<file path="src/rtl/branch_predictor.sv">
// Direct-mapped BTB/BHT branch predictor with 2-bit counters and a registered one-cycle redirect.
// Define BP_PERF_EN to add the perf_branches / perf_mispredicts counters.
module branch_predictor #(
    parameter int ENTRIES = 16
) (
    input  logic        clk,
    input  logic        rst_n,
    input  logic [31:0] if_pc,
    output logic        pred_taken,
    output logic [31:0] pred_target,
    input  logic        ex_valid,
    input  logic [31:0] ex_pc,
    input  logic        ex_is_branch,
    input  logic        ex_is_jump,
    input  logic        ex_taken,
    input  logic [31:0] ex_target,
    input  logic        ex_pred_taken,
    input  logic [31:0] ex_pred_target,
    output logic        mispredict,
    output logic [31:0] redirect_pc
`ifdef BP_PERF_EN
    ,
    output logic [31:0] perf_branches,
    output logic [31:0] perf_mispredicts
`endif
);
    localparam int IDX = $clog2(ENTRIES);
    localparam int TW  = 30 - IDX;

    logic [ENTRIES-1:0] valid_r;
    logic [TW-1:0]      tag_r    [ENTRIES];
    logic [31:0]        target_r [ENTRIES];
    logic [1:0]         ctr_r    [ENTRIES];

    logic [IDX-1:0] if_idx_s;
    logic [IDX-1:0] ex_idx_s;
    logic           if_hit_s;
    logic           ex_hit_s;
    logic           ctl_s;
    logic           taken_eff_s;
    logic           flag_s;
    logic [1:0]     ctr_next_s;
    logic [31:0]    redirect_s;

    // Fetch-side lookup; reads pre-update state so a same-cycle update is seen next cycle
    always_comb begin
        if_idx_s   = if_pc[IDX+1:2];
        if_hit_s   = valid_r[if_idx_s] && (tag_r[if_idx_s] == if_pc[31:IDX+2]);
        pred_taken = if_hit_s && ctr_r[if_idx_s][1];
        if (pred_taken) begin
            pred_target = target_r[if_idx_s];
        end else begin
            pred_target = if_pc + 32'd4;
        end
    end

    // Resolution: mispredict detection, correct next PC and next counter value
    always_comb begin
        ex_idx_s    = ex_pc[IDX+1:2];
        ex_hit_s    = valid_r[ex_idx_s] && (tag_r[ex_idx_s] == ex_pc[31:IDX+2]);
        ctl_s       = ex_is_branch || ex_is_jump;
        taken_eff_s = ex_taken || ex_is_jump;
        flag_s      = 1'b0;
        if (ex_valid && ctl_s) begin
            flag_s = (taken_eff_s != ex_pred_taken) ||
                     (taken_eff_s && (ex_target != ex_pred_target));
        end else if (ex_valid) begin
            // a non-control instruction that was predicted taken aliased onto a BTB entry
            flag_s = ex_pred_taken;
        end else begin
            flag_s = 1'b0;
        end
        if (taken_eff_s) begin
            redirect_s = ex_target;
        end else begin
            redirect_s = ex_pc + 32'd4;
        end
        ctr_next_s = ctr_r[ex_idx_s];
        if (taken_eff_s) begin
            if (ctr_r[ex_idx_s] != 2'b11) begin
                ctr_next_s = ctr_r[ex_idx_s] + 2'd1;
            end else begin
                ctr_next_s = 2'b11;
            end
        end else begin
            if (ctr_r[ex_idx_s] != 2'b00) begin
                ctr_next_s = ctr_r[ex_idx_s] - 2'd1;
            end else begin
                ctr_next_s = 2'b00;
            end
        end
    end

    // Table state: counter training, allocation on taken misses, alias invalidation
    always_ff @(posedge clk) begin
        if (!rst_n) begin
            valid_r <= '0;
            for (int i = 0; i < ENTRIES; i++) begin
                tag_r[i]    <= '0;
                target_r[i] <= 32'd0;
                ctr_r[i]    <= 2'b01;
            end
        end else if (ex_valid && ctl_s) begin
            if (ex_hit_s) begin
                ctr_r[ex_idx_s] <= ctr_next_s;
                if (taken_eff_s) begin
                    target_r[ex_idx_s] <= ex_target;
                end
            end else if (taken_eff_s) begin
                valid_r[ex_idx_s]  <= 1'b1;
                tag_r[ex_idx_s]    <= ex_pc[31:IDX+2];
                target_r[ex_idx_s] <= ex_target;
                ctr_r[ex_idx_s]    <= ex_is_jump ? 2'b11 : 2'b10;
            end
        end else if (ex_valid && ex_pred_taken && ex_hit_s) begin
            valid_r[ex_idx_s] <= 1'b0;
        end
    end

    // Registered redirect pulse; redirect_pc only meaningful while mispredict is high
    always_ff @(posedge clk) begin
        if (!rst_n) begin
            mispredict  <= 1'b0;
            redirect_pc <= 32'd0;
        end else begin
            mispredict <= flag_s;
            if (flag_s) begin
                redirect_pc <= redirect_s;
            end
        end
    end

`ifdef BP_PERF_EN
    // Free-running performance counters, wrapping at 2^32
    always_ff @(posedge clk) begin
        if (!rst_n) begin
            perf_branches    <= 32'd0;
            perf_mispredicts <= 32'd0;
        end else begin
            if (ex_valid && ctl_s) begin
                perf_branches <= perf_branches + 32'd1;
            end
            if (flag_s) begin
                perf_mispredicts <= perf_mispredicts + 32'd1;
            end
        end
    end
`endif

endmodule

</file>
<file path="config.mk">
export PLATFORM = asap7
export DESIGN_NAME = branch_predictor
export DESIGN_NICKNAME = d
export VERILOG_FILES = /design/src/rtl/branch_predictor.sv
export SDC_FILE = /design/constraint.sdc
export NUM_CORES = 2
export LEC_CHECK = 0
export BUFFER_PORTS_ARGS = -buffer_cell BUFx2_ASAP7_75t_R
export CAP_MARGIN = 40
export CORE_ASPECT_RATIO = 0.7
export CORE_MARGIN = 1
export CORE_UTILIZATION = 68
export CORNER = BC
export DETAILED_ROUTE_END_ITERATION = 10
export MAX_ROUTING_LAYER = M5
export PLACE_DENSITY = 0.87
export SLEW_MARGIN = 40
export SYNTH_ARGS = -nofsm -noshare
export SYNTH_HDL_FRONTEND = slang
export SYNTH_SLANG_ARGS = --single-unit
</file>
<file path="constraint.sdc">
# times in ps, capacitances in fF
create_clock -name clk -period 844 [get_ports clk]
set_clock_uncertainty 5 [all_clocks]
set_input_delay 84.4 -clock clk [delete_from_list [all_inputs] [get_ports clk]]
set_output_delay 84.4 -clock clk [all_outputs]
set_load 2 [all_outputs]
</file>
# Word-level counts from Yosys, hierarchy flattened
# Memory sizes are Yosys's and may differ from the RTL's.
# Cells that the tools add are included.
[classes]
add_sub_neg = 4
n_mul = 0
n_div = 0
order_cmp = 3
eq_ne = 7
n_shift = 0
n_mux = 43
bitwise_logic = 5
reduce_logical = 17
[op_table]
columns = ["operator", "count"]
rows = [
  ["2-to-1 mux 32 bit", 4],
  ["adder 32 x 3 -> 32 bit (second input constant)", 2],
  ["2-to-1 mux 16 bit", 4],
  ["equality test 26 bit", 2],
  ["!= test 32 bit", 1],
  ["OR reduction 32 bit", 1],
  ["2-to-1 mux 26 bit", 1],
  ["OR reduction 26 bit", 1],
  ["2-to-1 mux 1 bit", 23],
  ["bitwise AND 16 bit", 1],
  ["NOT 16 bit", 1],
  ["OR 16 bit", 1],
  ["2-to-1 mux 4 bit", 3],
  ["less-than comparator 4 x 5 -> 1 bit (second input constant)", 2],
  ["2-to-1 mux 2 bit", 5],
  ["binary-select mux 1 bit (select 4 bit)", 2],
  ["logical AND 1 bit", 8],
  ["!= test 2 bit (second input constant)", 3],
  ["demux 1 bit (select 4 bit)", 1],
  ["greater-or-equal comparator 4 x 1 -> 1 bit (second input constant)", 1],
  ["nonzero test 2 bit", 2],
  ["logical OR 1 bit", 3],
  ["AND reduction 3 bit", 1],
  ["adder 2 x 1 -> 2 bit (second input constant)", 1],
  ["other kinds (4)", 5],
]
[totals]
ff_bits = 49
latchBits = 0
mem_bits_rw = 960
mem_bits_ro = 0
in_bits = 135
output_inout_bits = 66
memories = 3
[mem_list]
columns = ["memory", "depth", "width", "read_ports", "rd_clocked_by_memory_dff", "write_ports", "line_no", "source"]
rows = [
  ["target_r", 16, 32, 1, 0, 16, "32", "logic [31:0] target_r [ENTRIES];"],
  ["tag_r", 16, 26, 2, 0, 16, "31", "logic [TW-1:0] tag_r [ENTRIES];"],
  ["ctr_r", 16, 2, 2, 0, 16, "33", "logic [1:0] ctr_r [ENTRIES];"],
]

# Logic depth before layout (Yosys ltp)
[logic_depth]
ltp_word = 10
mapped_depth = 17
ltp_nobuf = 11

# Worst setup path before layout
# OpenSTA, ideal clock, no wires.
[synth_timing]
kind = "in2out"
from = "input if_pc[2]"
to = "output pred_target[31]"
t_arrival_ps = 430.6
t_required_ps = 754.6
setup_slack_ps = 324.0
path_stages = 13
n_path_buf = 2
path_cell_list = "BUFx2 BUFx3 AND5x1 AND5x1 AND5x1 AND5x1 AND4x1 AND4x1 AND5x1 AND3x1 XNOR2x2 NOR2x1 AO21x1"
[synth_between]
elab_chain_cells = 5
[synth_lines]
columns = ["item", "line_no", "source"]
rows = [
  ["start: declaration", "8", "input logic [31:0] if_pc,"],
  ["memory read (16 x 26 bit) / binary-select mux 1 bit (select 4 bit) (equally long branches)", "--", ""],
  ["equality test 26 bit / 2-to-1 mux 1 bit (equally long branches)", "48", "if_hit_s = valid_r[if_idx_s] && (tag_r[if_idx_s] == if_pc[31:IDX+2]);"],
  ["logical AND 1 bit", "48", ""],
  ["logical AND 1 bit", "49", "pred_taken = if_hit_s && ctr_r[if_idx_s][1];"],
  ["2-to-1 mux 32 bit *", "50", "if (pred_taken) begin"],
  ["end: declaration", "10", "output logic [31:0] pred_target,"],
]
# Every way passes the cells marked *; elsewhere a longest branch is shown, timed or not. The select of a mux whose other input is x is not followed.

# Final worst setup path
[layout_timing]
from = "input if_pc[4]"
to = "output pred_target[20]"
# Same word-level chain as after synthesis.

==> flow_metrics.env <==
export IMPL_path_class="input port to output port"
export IMPL_cts_buffer_depth=3
export IMPL_port_buffers=200
export IMPL_internal_power_uw=3010
export IMPL_crit_required_ps=755
export IMPL_power_frac_clock_pct=39.2
export IMPL_yosysUniqueCellTypes=47
export IMPL_fmax_mhz=1450
export IMPL_drv_slew=0
export IMPL_cp_end_kind="output port"
export IMPL_syn_area_um2=868
export IMPL_ys_seq_elements=1009
export IMPL_grt_first_pass_wirelength_mm=38.2
export IMPL_switching_share_pct=26.1
export IMPL_cpLargestDelayFamily="buffers and inverters"
export IMPL_track_usage_pct=28.4
export IMPL_cap_violations=0
export IMPL_rsz0062_at_grt="false"
export IMPL_async_reset_ff_share_pct=0
export IMPL_grt_max_degree=133
export IMPL_seq_area_um2=294
export IMPL_status="complete, no violations"
export IMPL_vias=73442
export IMPL_comb_power_share_pct=15.6
export IMPL_ys_flop_type="DFFHQNx1"
export IMPL_worstMarginPinSlew_ps=256
export IMPL_drt_pass1_iterations=5
export IMPL_ys_seq_area_share_pct=33.9
export IMPL_p_leak_uw=0.636
export IMPL_clk_pin_slew_ps=21
export IMPL_antenna_cells=0
export IMPL_place_gp_congestion=0.756
export IMPL_drtAntennaViolNets=0
export IMPL_ys_warn_count=1
export IMPL_whs_ps=21.6
export IMPL_p_per_area_mw_per_mm2=4620
export IMPL_setup_viol=0
export IMPL_cp_slowest_stage_delay_ps=48
export IMPL_dieHeight_um=31.9
export IMPL_area_delta_synth_final_pct=1.53
export IMPL_crit_slowest_cell="BUFx6f"
export IMPL_dpl_worst_slack_ps=138
export IMPL_cts_repair_resized=0
export IMPL_netlist_instances=7565
export IMPL_fp_coreArea_mm2=0.00127
export IMPL_fin_ws_ps=154
export IMPL_vdd_drop_max_v=0.00353
export IMPL_final_cell_mix="1,168 x AO21x1, 1,009 x DFFHQNx1, 844 x INVx1"
export IMPL_timing_slew_headroom_pct=20.0
export IMPL_dieArea_mm2=0.00143
export IMPL_crit_buf_inv=7
export IMPL_clock_sinks=1009
export IMPL_cts_hold_buffers=0
export IMPL_grt_overflow=0
export IMPL_path_max_fanout=53
export IMPL_hold_path_class="input port to register"
export IMPL_vias_per_cell=9.78
export IMPL_initial_utilization_pct=68.5
export IMPL_final_min_clock_period_ps=690
export IMPL_final_nets=7334
export IMPL_final_common_cell="AO21x1"
export IMPL_io_pins=201
export IMPL_seq_power_share_pct=45.2
export IMPL_multiInputGateArea_um2=482
export IMPL_crit_arrival_ps=601
export IMPL_drc=0
export IMPL_wl_per_cell_um=3.63
export IMPL_rows=110
export IMPL_wirelength_mm=27.2
export IMPL_layout_drive_gt1_share_pct=24.4
export IMPL_report_power_total_uw=4070
export IMPL_numCtsBuffers=48
export IMPL_drt_iter0_drc=2609
export IMPL_die_w_um=44.7
export IMPL_syn_nets=7700
export IMPL_avgSynthCellArea_um2=0.115
export IMPL_p_sw_uw=1060
export IMPL_fin_setup_tns_ps=0
export IMPL_nFillCells=6267
export IMPL_start_kind="input port"
export IMPL_cts_tree="built"
export IMPL_cts_setup_buffers=0
export IMPL_hold_viol=0
export IMPL_root_buffer="BUFx16f"
export IMPL_crit_chain="BUFx2, BUFx12, INVx2, BUFx6f, OR3x1, NAND2x1, XNOR2x2, OA21x2, NOR2x1, AND5x1, AND4x2, BUFx3, BUFx16f, NOR2x1, AO21x1, BUFx2"
export IMPL_h_tree_depth=2
export IMPL_post_dp_hpwl_mm=16.7
export IMPL_grt_pass1_vias=60888
export IMPL_period_share_pct=81.8
export IMPL_clock_latency_ps=83
-- final cells by class --
type                       count  area share, %
multi-input combinational   4977           54.7
sequential                  1009           33.4
inverter                     850           4.23
timing repair buffer         313           3.65
clock buffer                  74           2.91
tap                          276          0.914
clock inverter                 9          0.179
-- per-stage QoR --
step	cells	utilization, %	cell area, µm²
2_1_floorplan	7565	-	868
3_3_place_gp	7394	66.7	845
3_5_place_dp	7414	67.1	851
4_1_cts	7497	69.3	878
5_1_grt	7508	69.5	881
6_report	7508	69.5	881
-- worst register-to-register path, stage by stage, from the launching register on --
cell and delay (ps):
DFFHQNx1 47, NAND2x1 8, OA211x2 27, AO21x1 29
AND4x1 21, OR5x1 32, OR5x1 33, OR4x1 43
OR3x2 62, AND2x2 60, NAND2x2 73, AO21x1 55
-- cell families (layout without fill, tap and decap cells) --
logic type	after synthesis	in the layout	share of synthesized area, %
compound gates	2225	2225	26.3
fa+ha+maj	2	2	0.0302
simple gates	2644	2644	27.2
buf+inv	1579	1246	10.6
xor+xnor	106	106	1.96
flops	1009	1009	33.9
-- power groups by stage --
stage          clock network, µW  logic (µW)  registers (µW)
6_report                    1600         634            1840
3_3_place_gp                   0         592            1910
5_1_grt                     1620         637            1840
3_5_place_dp                   0         603            1910
4_1_cts                     1570         606            1850
2_1_floorplan                  0         502            1900
-- path summary, 6_finish.rpt --
path / startpoint / depth (start not counted) / end / slack (ps)
hold / removal: ex_target[10] / 2 / target_r[10][10]$_SDFFCE_PN0P_ / 22
setup / recovery: if_pc[4] / 16 / pred_target[20] / 154
setup reg to reg: tag_r[6][22]$_SDFFCE_PN0P_ / 11 / tag_r[11][23]$_SDFFCE_PN0P_ / 339
hold reg to reg: redirect_pc[11]$_SDFFE_PN0P_ / 1 / redirect_pc[11]$_SDFFE_PN0P_ / 36
-- sequential cells by signal (all words and copies together), names as in the netlist --
name         cells
ctr_r           32
target_r       512
valid_r         16
redirect_pc     32
mispredict       1
tag_r          416
-- routing by layer --
layer | up-vias | wire, µm | global-route usage (%)
M1 | 24799 | - | -
M2 | 37905 | 7590 | 51.9
M3 | 9687 | 12100 | 41.7
M4 | 1051 | 6460 | 9.04
M5 | 0 | 1090 | 4.65
M6 | 0 | 0 | -
M7 | - | 0 | -
-- cell usage after synthesis (all sizes together) (13+ instances only) --
library cell  instances  area, µm²
AO221                13       1.90
XOR2                 22       3.54
NOR3                 13       2.08
OR2                  40       3.50
OR3                 392       34.3
AND2                474       41.5
DFFHQN             1009        294
BUF                 729       54.4
OAI22                16       2.33
NAND2               672       59.6
AND4                 35       3.57
OAI21               209       24.4
OR4                  42       4.29
OA21                124       12.7
INV                 850       37.2
AO22                 30       3.94
AOI21                36       4.20
AND5                 20       2.86
AO21               1169        102
AOI211               18       3.15
OA211               562       65.6
NOR2                191       16.7
OR5                  20       2.33
XNOR2                84       13.5
AND3                741       65.0
Note: power is estimated with default switching activity, not from simulation.
